### config.mk
export PLATFORM = asap7
export DESIGN_NAME = wb_per16_bridge
export DESIGN_NICKNAME = d
export VERILOG_FILES = /design/src/rtl/wb_per16_bridge.sv
export SDC_FILE = /design/constraint.sdc
export NUM_CORES = 1
export LEC_CHECK = 0
export BUFFER_PORTS_ARGS = -buffer_cell BUFx2_ASAP7_75t_R
export CORE_AREA = 2.5 2.5 11.9 12.1
export CORNER = WC
export DETAILED_ROUTE_END_ITERATION = 10
export DIE_AREA = 0 0 14.4 14.6
export PLACE_DENSITY = 0.89
export RECOVER_POWER = 100
export SETUP_SLACK_MARGIN = 2.0
export SLEW_MARGIN = 20
export SYNTH_ARGS = -nofsm -noshare
export SYNTH_HDL_FRONTEND = slang
export SYNTH_SLANG_ARGS = --single-unit
### constraint.sdc
# times in ps, capacitances in fF
create_clock -name wb_clk_i -period 720 [get_ports wb_clk_i]
set_input_delay 36 -clock wb_clk_i [delete_from_list [all_inputs] [get_ports wb_clk_i]]
set_output_delay 36 -clock wb_clk_i [all_outputs]
set_load 1 [all_outputs]
### src/rtl/wb_per16_bridge.sv
// Wishbone classic slave to openMSP430 16-bit peripheral-bus bridge.
// Handles one transaction at a time. Every output comes straight from a flop.
module wb_per16_bridge #(
    parameter logic [31:0] BASE_ADDR = 32'h3000_0000,
    parameter logic [31:0] ADDR_MASK = 32'hFFFF_8000,
    parameter int unsigned RD_DLY    = 0
) (
    input  logic        wb_clk_i,
    input  logic        wb_rst_i,
    input  logic        wbs_cyc_i,
    input  logic        wbs_stb_i,
    input  logic        wbs_we_i,
    input  logic [3:0]  wbs_sel_i,
    input  logic [31:0] wbs_adr_i,
    input  logic [31:0] wbs_dat_i,
    output logic        wbs_ack_o,
    output logic [31:0] wbs_dat_o,
    output logic [13:0] per_addr_o,
    output logic [15:0] per_din_o,
    output logic [1:0]  per_we_o,
    output logic        per_en_o,
    input  logic [15:0] per_dout_i
);

    localparam int unsigned CNT_W = 2;

    typedef enum logic [1:0] {
        S_IDLE,
        S_ACCESS,
        S_WAIT,
        S_ACK
    } state_t;

    state_t             state;
    logic               is_wr;
    logic               guard;
    logic [CNT_W-1:0]   cnt;
    logic [15:0]        rd_q;
    logic               hit;

    // Upper byte selects and upper write-data half have no destination on a 16-bit bus.
    logic unused_ok;
    assign unused_ok = ^{wbs_sel_i[3:2], wbs_dat_i[31:16]};

    // Address decode for the 32 KB window.
    assign hit = wbs_cyc_i & wbs_stb_i &
                 ((wbs_adr_i & ADDR_MASK) == (BASE_ADDR & ADDR_MASK));

    // Read data is zero outside the ack cycle, so the upper half is a constant.
    assign wbs_dat_o = {16'h0000, rd_q};

    // Bridge FSM: IDLE -> ACCESS -> [WAIT] -> ACK -> IDLE.
    always_ff @(posedge wb_clk_i) begin
        if (wb_rst_i) begin
            state      <= S_IDLE;
            is_wr      <= 1'b0;
            guard      <= 1'b0;
            cnt        <= '0;
            rd_q       <= 16'h0000;
            wbs_ack_o  <= 1'b0;
            per_addr_o <= 14'h0000;
            per_din_o  <= 16'h0000;
            per_we_o   <= 2'b00;
            per_en_o   <= 1'b0;
        end else begin
            case (state)
                S_IDLE: begin
                    // The first IDLE cycle after an ack ignores a still-asserted strobe.
                    guard <= 1'b0;
                    if (hit && !guard) begin
                        per_addr_o <= wbs_adr_i[14:1];
                        per_din_o  <= wbs_dat_i[15:0];
                        per_we_o   <= wbs_we_i ? wbs_sel_i[1:0] : 2'b00;
                        // A write touching only the upper half is dropped but still acked.
                        per_en_o   <= !wbs_we_i || (wbs_sel_i[1:0] != 2'b00);
                        is_wr      <= wbs_we_i;
                        state      <= S_ACCESS;
                    end
                end

                S_ACCESS: begin
                    per_en_o <= 1'b0;
                    if (!wbs_cyc_i) begin
                        state <= S_IDLE;
                    end else if (is_wr) begin
                        wbs_ack_o <= 1'b1;
                        rd_q      <= 16'h0000;
                        state     <= S_ACK;
                    end else if (RD_DLY == 0) begin
                        wbs_ack_o <= 1'b1;
                        rd_q      <= per_dout_i;
                        state     <= S_ACK;
                    end else begin
                        cnt   <= CNT_W'(RD_DLY);
                        state <= S_WAIT;
                    end
                end

                S_WAIT: begin
                    if (!wbs_cyc_i) begin
                        state <= S_IDLE;
                    end else if (cnt == CNT_W'(1)) begin
                        wbs_ack_o <= 1'b1;
                        rd_q      <= per_dout_i;
                        state     <= S_ACK;
                    end else begin
                        cnt <= cnt - CNT_W'(1);
                    end
                end

                S_ACK: begin
                    wbs_ack_o <= 1'b0;
                    rd_q      <= 16'h0000;
                    guard     <= 1'b1;
                    state     <= S_IDLE;
                end

                default: begin
                    state <= S_IDLE;
                end
            endcase
        end
    end

endmodule

### asap7_excerpts/config.mk
# Some lines of asap7/config.mk
# A value set with ?= is a default, which the design's own settings replace.
export DONT_USE_CELLS          = *x1p*_ASAP7* *xp*_ASAP7*
export DONT_USE_CELLS          += SDF* ICG*
export IO_PLACER_H             ?= M4
export IO_PLACER_V             ?= M5
export PLACE_DENSITY ?= 0.60
export MIN_ROUTING_LAYER       ?= M2
export MIN_CLK_ROUTING_LAYER   ?= M4
export MAX_ROUTING_LAYER       ?= M7
### asap7_excerpts/tech.lef
# Some lines of asap7/lef/asap7_tech_1x_201209.lef
LAYER M1
  TYPE ROUTING ;
  DIRECTION VERTICAL ;
  PITCH 0.036 ;
  WIDTH 0.018 ;
END M1
LAYER M2
  TYPE ROUTING ;
  DIRECTION HORIZONTAL ;
  WIDTH 0.018 ;
  PITCH 0.045 0.036 ;
END M2
LAYER M3
  TYPE ROUTING ;
  DIRECTION VERTICAL ;
  PITCH 0.036 ;
  WIDTH 0.018 ;
END M3
LAYER M4
  TYPE ROUTING ;
  DIRECTION HORIZONTAL ;
  PITCH 0.048 ;
  WIDTH 0.024 ;
END M4
LAYER M5
  TYPE ROUTING ;
  DIRECTION VERTICAL ;
  PITCH 0.048 ;
  WIDTH 0.024 ;
END M5
LAYER M6
  TYPE ROUTING ;
  DIRECTION HORIZONTAL ;
  PITCH 0.064 ;
  WIDTH 0.032 ;
END M6
LAYER M7
  TYPE ROUTING ;
  DIRECTION VERTICAL ;
  PITCH 0.064 ;
  WIDTH 0.032 ;
  TYPE ROUTING ;
  DIRECTION VERTICAL ;
END M7
# Some lines of asap7/lef/asap7sc7p5t_28_R_1x_220121a.lef
SITE asap7sc7p5t
  CLASS CORE ;
  SIZE 0.054 BY 0.270 ;
END asap7sc7p5t
### asap7_excerpts/setRC.tcl
# Some lines of asap7/setRC.tcl
# kohm/um and fF/um, for estimates until the routed wires are extracted.
set_layer_rc -layer M2 -resistance 4.62311E-02 -capacitance 1.84542E-01
set_layer_rc -layer M3 -resistance 3.63251E-02 -capacitance 1.53955E-01
set_layer_rc -layer M4 -resistance 2.03083E-02 -capacitance 1.89434E-01
set_layer_rc -layer M5 -resistance 1.93005E-02 -capacitance 1.71593E-01
set_layer_rc -layer M6 -resistance 1.18619E-02 -capacitance 1.76146E-01
set_layer_rc -layer M7 -resistance 1.25311E-02 -capacitance 1.47030E-01
set_wire_rc -signal -resistance 3.23151E-02 -capacitance 1.73323E-01
set_wire_rc -clock -resistance 5.13971E-02 -capacitance 1.44549E-01
### asap7_excerpts/cells.lib
/* Excerpt of the cell library that the flow read, with its values unchanged. It holds, for a
   selection of cell families, the type with the most instances after synthesis of the first run.
   Some cells of the worst setup path after synthesis of the first run are included. Delay tables
   are given for some arcs of that path, cut to the rows and columns near its slews and loads. Of an
   arc's conditions, only those that set its delay on the path are kept. Units and nominal
   conditions, the same in each file, are given once. Everything else is left out. */
/* asap7/lib/NLDM/asap7sc7p5t_INVBUF_RVT_SS_nldm_220122.lib.gz */
library (asap7sc7p5t_INVBUF_RVT_SS_nldm_211120) {
  delay_model : table_lookup;
  capacitive_load_unit (1,ff);
  leakage_power_unit : "1pW";
  time_unit : "1ps";
  voltage_unit : "1V";
  nom_temperature : 100;
  nom_voltage : 0.63;
  operating_conditions (PVT_0P63V_100C) {
    process : 1;
    temperature : 100;
    voltage : 0.63;
  }
  lu_table_template (delay_template_7x7_x1) {
    variable_1 : input_net_transition;
    variable_2 : total_output_net_capacitance;
  }
  cell (BUFx2_ASAP7_75t_R) {
    area : 0.0729;
    leakage_power () {
      value : 1885.9;
    }
    pin (Y) {
      direction : output;
      function : "A";
      max_capacitance : 92.16;
    }
    pin (A) {
      direction : input;
      capacitance : 0.5065;
    }
  }
  cell (BUFx3_ASAP7_75t_R) {
    area : 0.08748;
    pin (Y) {
      direction : output;
      function : "A";
      max_capacitance : 92.16;
      timing () {
        related_pin : "A";
        timing_sense : positive_unate;
        timing_type : combinational;
        cell_fall (delay_template_7x7_x1) {
          index_1 ("40, 80");
          index_2 ("2.88, 5.76");
          values ( \
            "40.4033, 46.0787", \
            "51.3206, 57.2445" \
          );
        }
      }
    }
    pin (A) {
      direction : input;
      capacitance : 0.587707;
    }
  }
  cell (BUFx6f_ASAP7_75t_R) {
    area : 0.1458;
    pin (Y) {
      direction : output;
      function : "A";
      max_capacitance : 184.32;
      timing () {
        related_pin : "A";
        timing_sense : positive_unate;
        timing_type : combinational;
        cell_fall (delay_template_7x7_x1) {
          index_1 ("10, 20, 40");
          index_2 ("2.88, 5.76");
          values ( \
            "25.3251, 28.6431", \
            "28.8082, 32.1925", \
            "35.6888, 39.0962" \
          );
        }
      }
    }
    pin (A) {
      direction : input;
      capacitance : 1.11924;
    }
  }
  cell (INVx1_ASAP7_75t_R) {
    area : 0.04374;
    leakage_power () {
      value : 707.158;
    }
    pin (Y) {
      direction : output;
      function : "!A";
      max_capacitance : 46.08;
    }
    pin (A) {
      direction : input;
      capacitance : 0.578766;
    }
  }
}
/* asap7/lib/NLDM/asap7sc7p5t_OA_RVT_SS_nldm_211120.lib.gz */
library (asap7sc7p5t_OA_RVT_SS_nldm_211120) {
  lu_table_template (delay_template_7x7_x1) {
    variable_1 : input_net_transition;
    variable_2 : total_output_net_capacitance;
  }
  cell (OA211x2_ASAP7_75t_R) {
    area : 0.11664;
    leakage_power () {
      value : 2244.72;
    }
    pin (Y) {
      direction : output;
      function : "(A1 * B * C) + (A2 * B * C)";
      max_capacitance : 92.16;
      timing () {
        related_pin : "B";
        timing_sense : positive_unate;
        timing_type : combinational;
        when : "(A1 * A2 * C)";
        cell_fall (delay_template_7x7_x1) {
          index_1 ("20, 40");
          index_2 ("1.44, 2.88");
          values ( \
            "57.5715, 63.7942", \
            "64.5959, 70.8144" \
          );
        }
      }
    }
    pin (A1) {
      direction : input;
      capacitance : 0.452518;
    }
    pin (A2) {
      direction : input;
      capacitance : 0.481403;
    }
    pin (B) {
      direction : input;
      capacitance : 0.364942;
    }
    pin (C) {
      direction : input;
      capacitance : 0.375156;
    }
  }
}
/* asap7/lib/NLDM/asap7sc7p5t_SEQ_RVT_SS_nldm_220123.lib */
library (asap7sc7p5t_SEQ_RVT_SS_nldm_220123) {
  cell (DFFHQNx1_ASAP7_75t_R) {
    area : 0.2916;
    leakage_power () {
      value : 3148.24;
    }
    pin (QN) {
      direction : output;
      function : "IQN";
      max_capacitance : 46.08;
    }
    pin (CLK) {
      direction : input;
      capacitance : 0.446638;
    }
    pin (D) {
      direction : input;
      capacitance : 0.524726;
    }
    ff (IQN,IQNN) {
      clocked_on : "CLK";
      next_state : "!D";
    }
  }
}
/* asap7/lib/NLDM/asap7sc7p5t_SIMPLE_RVT_SS_nldm_211120.lib.gz */
library (asap7sc7p5t_SIMPLE_RVT_SS_nldm_211120) {
  lu_table_template (delay_template_7x7_x1) {
    variable_1 : input_net_transition;
    variable_2 : total_output_net_capacitance;
  }
  cell (OR4x1_ASAP7_75t_R) {
    area : 0.10206;
    pin (Y) {
      direction : output;
      function : "(A) + (B) + (C) + (D)";
      max_capacitance : 46.08;
      timing () {
        related_pin : "D";
        timing_sense : positive_unate;
        timing_type : combinational;
        cell_fall (delay_template_7x7_x1) {
          index_1 ("5, 10");
          index_2 ("0.72, 1.44, 2.88");
          values ( \
            "56.8821, 63.1783, 73.3117", \
            "57.9101, 64.2198, 74.318" \
          );
        }
      }
    }
    pin (A) {
      direction : input;
      capacitance : 0.553988;
    }
    pin (B) {
      direction : input;
      capacitance : 0.50988;
    }
    pin (C) {
      direction : input;
      capacitance : 0.505853;
    }
    pin (D) {
      direction : input;
      capacitance : 0.524946;
    }
  }
  cell (OR5x1_ASAP7_75t_R) {
    area : 0.11664;
    leakage_power () {
      value : 872.959;
    }
    pin (Y) {
      direction : output;
      function : "(A) + (B) + (C) + (D) + (E)";
      max_capacitance : 46.08;
      timing () {
        related_pin : "E";
        timing_sense : positive_unate;
        timing_type : combinational;
        cell_fall (delay_template_7x7_x1) {
          index_1 ("10, 20, 40");
          index_2 ("0.72, 1.44, 2.88, 5.76");
          values ( \
            "71.802, 78.8959, 90.0949, 108.141", \
            "73.7134, 80.7947, 91.9709, 110.042", \
            "76.7967, 83.8743, 95.0801, 113.129" \
          );
        }
      }
    }
    pin (A) {
      direction : input;
      capacitance : 0.483058;
    }
    pin (B) {
      direction : input;
      capacitance : 0.434739;
    }
    pin (C) {
      direction : input;
      capacitance : 0.433194;
    }
    pin (D) {
      direction : input;
      capacitance : 0.434474;
    }
    pin (E) {
      direction : input;
      capacitance : 0.47167;
    }
  }
}
# The excerpt's cells in the synthesized netlist of the first run
[synth_cell_usage] cell_type="INVx1" n=82 total_area_um2=3.587
[synth_cell_usage] cell_type="DFFHQNx1" n=56 total_area_um2=16.330
[synth_cell_usage] cell_type="BUFx2" n=45 total_area_um2=3.280
[synth_cell_usage] cell_type="OR5x1" n=33 total_area_um2=3.849
[synth_cell_usage] cell_type="OA211x2" n=31 total_area_um2=3.616
[synth_cell_usage] cell_type="BUFx6f" n=28 total_area_um2=4.082
[synth_cell_usage] cell_type="OR4x1" n=20 total_area_um2=2.041
[synth_cell_usage] cell_type="BUFx3" n=3 total_area_um2=0.262
[synth_cell_usage] cell_type="other types (17)" n=82 total_area_um2=8.267
[synth_cell_usage] cell_type="total" n=380 total_area_um2=45.315

# Slew, load and delay along the worst setup path after synthesis of the first run
# No wires, ideal clock.
[synth_path_start] path_kind="input to register" input_arrival_ps=36.0
[synth_path_arcs] cell_type="OR4x1" pins="D->Y" edge_in_out="fall->fall" input_transition_ps=0.0 load_cap_fF=0.47 cell_delay_ps=53.7 t_out_ps=89.7
[synth_path_arcs] cell_type="OR5x1" pins="E->Y" edge_in_out="fall->fall" input_transition_ps=19.7 load_cap_fF=3.18 cell_delay_ps=93.8 t_out_ps=183.5
[synth_path_arcs] cell_type="BUFx3" pins="A->Y" edge_in_out="fall->fall" input_transition_ps=51.7 load_cap_fF=4.81 cell_delay_ps=47.5 t_out_ps=230.9
[synth_path_arcs] cell_type="OR5x1" pins="E->Y" edge_in_out="fall->fall" input_transition_ps=24.4 load_cap_fF=0.36 cell_delay_ps=70.9 t_out_ps=301.8
[synth_path_arcs] cell_type="OA211x2" pins="B->Y" edge_in_out="fall->fall" input_transition_ps=22.0 load_cap_fF=1.12 cell_delay_ps=56.9 t_out_ps=358.7
[synth_path_arcs] cell_type="BUFx6f" pins="A->Y" edge_in_out="fall->fall" input_transition_ps=22.9 load_cap_fF=0.52 cell_delay_ps=27.0 t_out_ps=385.7
[synth_path_end] arrival_time_ps=385.7 t_required_ps=712.1 setup_slack_ps=326.4

==> impl_metrics.tcl, run 1 <==
set metrics [dict create \
    clock_skew_ps 13.14 \
    overflow 0 \
    leakage_nw 663.8 \
    fmax_ghz 1.976 \
    fin_crit_sh_pct 70.28 \
    drive_gt1_share_pct 41.45 \
    fin_setup_tns_ps 0 \
    grt-busiest-layer "M3" \
    gp_congestion 0.5403 \
    crit_chain "AND2x2, AND4x1, BUFx2, OA211x2" \
    crit_type "reg -> reg" \
    cts.clk_slew.worst_paths_ps 80 \
    power_switching_share_pct 24.25 \
    ant_nets 0 \
    drt_pass1_iterations 4 \
    powerDensity_nw_per_um2 2192 \
    slew_headroom_pct 36.57 \
    initial_core_util_pct 52.84 \
    syn2layout_area_growth_pct 12.97 \
    hold_viol_final 0 \
    synthCells 380 \
    die_h_um 14.60 \
    power.share.clock_pct 25.7 \
    worstPathMaxFanout 17 \
    insertion_delay_ps 89 \
    rsz0062_at_grt "false" \
    grt_use_m3_pct 11.49 \
    globalRouteTotalUtil_pct 6.311 \
    cts_max_path_buffers 2 \
    pin_count 155 \
    die_area_um2 210.2 \
    min_period_ps 506.0 \
    maxSlewViolCount 0 \
    die_width_um 14.40 \
    grtUsagem2_pct 10.81 \
    grt_max_degree 34 \
    tightestPinTransition_ps 203.0 \
    combPwrFrac_pct 9.9 \
    place_area_um2 49.44 \
    numCtsBuffers 5 \
    hold_buffers 17 \
    placed_cells 512 \
    fin_nets 557 \
    vias 3568 \
    hold_class "in -> reg" \
    cp-start-kind "register" \
    endpoint_kind "register" \
    grt_pass1_wl_um 1744 \
    setup_violations 0 \
    finalInstanceArea_um2 51.19 \
    final_cells 536 \
    drc 0 \
    power_uw 112.2 \
    final_cell_mix "BUFx2 (147), INVx1 (82), DFFHQNx1 (56), OR5x1 (33), OA211x2 (31)" \
    final_core_util_pct 59.69 \
    dp_slack_ps 228.9 \
    ir_worst_vdd_uv 764.1 \
    cts.sinks 56 \
    status "finished clean" \
    dp_hpwl_um 892.8 \
    setup_slack_ps 214.0 \
    final_common_cell "BUFx2" \
    drtIter0Drc 89 \
    h-tree-depth 2 \
    crit_slowest_cell "DFFHQNx1" \
    cts.root.buffer_cell "BUFx2" \
    holdWs_ps 3.698 \
    crit_arrival_ps 569 \
    grt_pass1_vias 3431 \
    rows 34 \
    cts_setup_buffers 0 \
    post_cts_resized 0 \
    max_cap_viol_count 0 \
    p_sw_uw 27.21 \
    internal_power_uw 84.34 \
    syn_area_per_cell_um2 0.1193 \
    m4_usage_pct 6.266 \
    cp_data_required_time_ps 783 \
    max_stage_delay_ps 152 \
    port_buffers 119 \
    antenna_cells 0 \
    cts_tree "built" \
    synth_seq_cells 56 \
    viasPerCell 6.657 \
    yosysWarnings 1 \
    drt-total-wl_um 1139 \
    ys_seq_area_share_pct 36.04 \
    coreArea_um2 85.76 \
    synth.cell_area_um2 45.32 \
    ys_types 25 \
    routedWlPerCell_um 2.125 \
    seqPwrFrac_pct 64.4 \
]
-- worst paths after layout --
kind         startpoint            end  slack, ps  depth (start not counted)
max            state[1]  per_din_o[11]        214                          4
min           wbs_cyc_i       state[1]          4                          3
max reg2reg    state[1]  per_din_o[11]        214                          4
min reg2reg    rd_q[12]       rd_q[12]         96                          2
-- synthesized netlist by cell type, drive strengths merged --
cell | n | area share (%)
TIELO | 1 | 0.097
OA21 | 4 | 0.90
NAND2 | 3 | 0.58
NOR2 | 9 | 1.7
AO32 | 1 | 0.26
OAI21 | 1 | 0.26
MAJ | 3 | 0.87
AO21 | 19 | 3.7
OA211 | 31 | 8.0
AND5 | 5 | 1.3
AND4 | 3 | 0.68
XNOR2 | 1 | 0.35
OR4 | 20 | 4.5
AND2 | 5 | 0.97
XOR2 | 1 | 0.35
INV | 82 | 7.9
AND3 | 6 | 1.2
AO221 | 1 | 0.32
AOI21 | 17 | 4.4
DFFHQN | 56 | 36
OR3 | 2 | 0.39
BUF | 76 | 17
OR5 | 33 | 8.5
-- per-layer routing --
layer | up-vias | wire length, um
M1 | 1419 | -
M2 | 1799 | 356
M3 | 276 | 472
M4 | 74 | 218
M5 | 0 | 91
M6 | 0 | 0
M7 | - | 0
-- kinds of logic (layout without fill, tap and decap cells) --
| family | count (synthesis) | after routing | synth area share [%] |
|---|---|---|---|
| compound gates | 74 | 74 | 17.76 |
| simple gates | 86 | 86 | 19.79 |
| xor+xnor | 2 | 2 | 0.7079 |
| fa+ha+maj | 3 | 3 | 0.8687 |
| buf+inv | 158 | 231 | 24.74 |
| other cells | 1 | 16 | 0.09653 |
| flops | 56 | 56 | 36.04 |
-- power groups by stage --
| stage | combinational [mW] | clock, mW | sequential (mW) |
|---|---|---|---|
| after floorplan | 0.00534 | 0 | 0.0752 |
| after global placement | 0.00957 | 0 | 0.0752 |
| after detailed placement | 0.00974 | 0 | 0.0752 |
| after CTS | 0.0110 | 0.0291 | 0.0722 |
| after global routing | 0.0118 | 0.0313 | 0.0723 |
| final | 0.0111 | 0.0289 | 0.0722 |
-- critical path: cells and delay by family, from the launching register on --
family,cells,cell delay (ps)
buffers and inverters,1,91
flip-flops,1,152
AO/OA/AOI/OAI,1,56
AND/OR/NAND/NOR,2,177
-- area by class of cell --
| cell class | count | area, um2 |
|---|---|---|
| multi-input combinational | 165 | 17.73 |
| sequential | 56 | 16.33 |
| clock inverter | 2 | 0.1458 |
| clock buffer | 5 | 0.3645 |
| tap | 68 | 1.983 |
| tie | 16 | 0.6998 |
| fill | 463 | 34.57 |
| timing repair buffer | 142 | 10.35 |
| inverter | 82 | 3.587 |
-- state kept, by name, indices dropped and copies added (netlist names) --
register / cells
per_en_o: 1
cnt: 2
per_addr_o: 14
per_din_o: 16
guard: 1
state: 2
is_wr: 1
rd_q: 16
wbs_ack_o: 1
per_we_o: 2
Note: power is estimated with default switching activity, not from simulation.
==> inputs of run 2 (changes only) <==
--- a/config.mk
+++ b/config.mk
@@ -6,11 +6,11 @@
 export NUM_CORES = 1
 export LEC_CHECK = 0
 export BUFFER_PORTS_ARGS = -buffer_cell BUFx2_ASAP7_75t_R
-export CORE_AREA = 2.5 2.5 11.9 12.1
+export CORE_AREA = 2.5 2.5 12.3 12.5
 export CORNER = WC
 export DETAILED_ROUTE_END_ITERATION = 10
-export DIE_AREA = 0 0 14.4 14.6
-export PLACE_DENSITY = 0.89
+export DIE_AREA = 0 0 14.8 15
+export PLACE_DENSITY = 0.83
 export RECOVER_POWER = 100
 export SETUP_SLACK_MARGIN = 2.0
 export SLEW_MARGIN = 20
==> constraint.sdc (replaced) <==
# times in ps, capacitances in fF
create_clock -name wb_clk_i -period 510 [get_ports wb_clk_i]
set_input_delay 25.5 -clock wb_clk_i [delete_from_list [all_inputs] [get_ports wb_clk_i]]
set_output_delay 25.5 -clock wb_clk_i [all_outputs]
set_load 1 [all_outputs]
==> impl_metrics.tcl, run 2 (synthesis results as in run 1) <==
set metrics [dict create \
    path_buf_inv 1 \
    final_common_cell "BUFx2" \
    numCtsBuffers 5 \
    seqPwrFrac_pct 58.5 \
    cp-start-kind "register" \
    ant_nets 0 \
    reg2reg_from "state[0]" \
    worstPathMaxFanout 19 \
    rows 36 \
    min_from "wbs_adr_i[4]" \
    crit_slowest_cell "DFFHQNx1" \
    drtIter0Drc 155 \
    holdWs_ps 4.715 \
    status "finished clean" \
    grt_pass1_wl_um 1778 \
    drt-total-wl_um 1171 \
    seq_area_um2 16.33 \
    multi_input_area_um2 17.73 \
    p_sw_uw 40.35 \
    viasPerCell 6.437 \
    globalRouteTotalUtil_pct 6.142 \
    fin_setup_tns_ps 0 \
    h-tree-depth 2 \
    hold_class "in -> reg" \
    final_cells 563 \
    coreArea_um2 94.48 \
    endpoint_kind "register" \
    setup_violations 0 \
    fin_nets 579 \
    overflow 0 \
    min_period_ps 447.3 \
    cts_setup_buffers 0 \
    crit_chain "NAND2x1, BUFx2, OR5x1, OA211x2" \
    cts.sinks 56 \
    drt_pass1_iterations 4 \
    power.share.clock_pct 31.5 \
    reg.largest.list "per_din_o: 16 flops, rd_q: 16 flops, per_addr_o: 14 flops" \
    placed_cells 519 \
    final_cell_mix "BUFx2 (169), INVx1 (82), DFFHQNx1 (56), OR5x1 (33), OA211x2 (31)" \
    leakage_nw 695.9 \
    cts_max_path_buffers 2 \
    dp_hpwl_um 919.3 \
    routedWlPerCell_um 2.080 \
    rsz0062_at_grt "false" \
    syn2layout_area_growth_pct 17.57 \
    ff2ff_path_depth 4 \
    hold_depth 3 \
    hold_viol_final 0 \
    port_buffers 119 \
    power_uw 174.3 \
    grt_pass1_vias 3479 \
    internal_power_uw 133.3 \
    vias 3624 \
    r2r-end "per_addr_o[8]" \
    die_area_um2 222.0 \
    place_area_um2 49.85 \
    die_width_um 14.80 \
    drc 0 \
    slew_headroom_pct 37.05 \
    insertion_delay_ps 88 \
    fin_crit_sh_pct 87.71 \
    die_h_um 15 \
    cp_data_required_time_ps 578 \
    clock_skew_ps 9.836 \
    r2r_slack_ps 63 \
    antenna_cells 0 \
    crit_family "simple AND/OR/NAND/NOR gates" \
    initial_core_util_pct 47.96 \
    drive_gt1_share_pct 44.20 \
    whs_endpoint "per_addr_o[3]" \
    finalInstanceArea_um2 53.28 \
    post_cts_resized 0 \
    tightestPinTransition_ps 201.4 \
    combPwrFrac_pct 10.0 \
    nFillCells 501 \
    fmax_ghz 2.236 \
    max_cap_viol_count 0 \
    cts.clk_slew.worst_paths_ps 82 \
    cts_tree "built" \
    max_stage_delay_ps 142 \
    crit_type "reg -> reg" \
    pin_count 155 \
    cts.root.buffer_cell "BUFx2" \
    gp_congestion 0.5416 \
    crit_arrival_ps 516 \
    grt_max_degree 34 \
    powerDensity_nw_per_um2 3272 \
    ir_worst_vdd_uv 1645 \
    maxSlewViolCount 0 \
    power_switching_share_pct 23.14 \
]
-- run 2: cell type report --
type	count	share of cell area (%)
clock buffer	7	1.450
sequential	56	30.65
tap	72	3.941
multi-input combinational	165	33.28
timing repair buffer	164	22.44
inverter	82	6.732
tie	16	1.314
clock inverter	1	0.1916
-- run 2: worst max-delay path by stage --
stage          cells after the start  slack, ps            end     startpoint
6_report                           4         63  per_addr_o[8]       state[0]
5_1_grt                            4         43  per_addr_o[1]       state[0]
4_1_cts                            5         79   per_din_o[9]          guard
3_5_place_dp                       6         89  per_addr_o[8]  wbs_adr_i[30]
3_3_place_gp                       6         92   per_din_o[0]  wbs_adr_i[30]
2_1_floorplan                      6        118  per_addr_o[1]          guard
-- run 2: metrics by stage --
step                setup WS (ps)  utilization [%]
CTS                         78.64            56.47
detailed placement          88.51            52.76
finish                      62.69            56.39
global placement            91.76            52.76
floorplan                   118.5                -
global route                43.21            56.39
-- run 2: worst min-delay path, delay by kind of cell --
kind | cells | cell delay, ps
buffers and inverters | 1 | 19
AOI/OAI and AO/OA | 1 | 32
and+or+nand+nor | 1 | 23
-- run 2: power groups by stage --
stage               clock network, mW  registers [mW]  logic, mW
floorplan                           0           0.106    0.00729
global placement                    0           0.106     0.0134
global route                   0.0581           0.102     0.0185
CTS                            0.0552           0.102     0.0172
finish                         0.0550           0.102     0.0174
detailed placement                  0           0.106     0.0136
-- run 2: layer usage --
metal	track usage, %	wire length, um
M7	0	0
M6	0	0
M5	2.629	82
M4	5.397	211
M3	11.04	496
M2	11.39	380
-- run 2: what timing repair did --
item,in CTS,in global routing
setup endpoints to repair,0,0
endpoints found under the hold margin,20,0
hold buffers,36,0
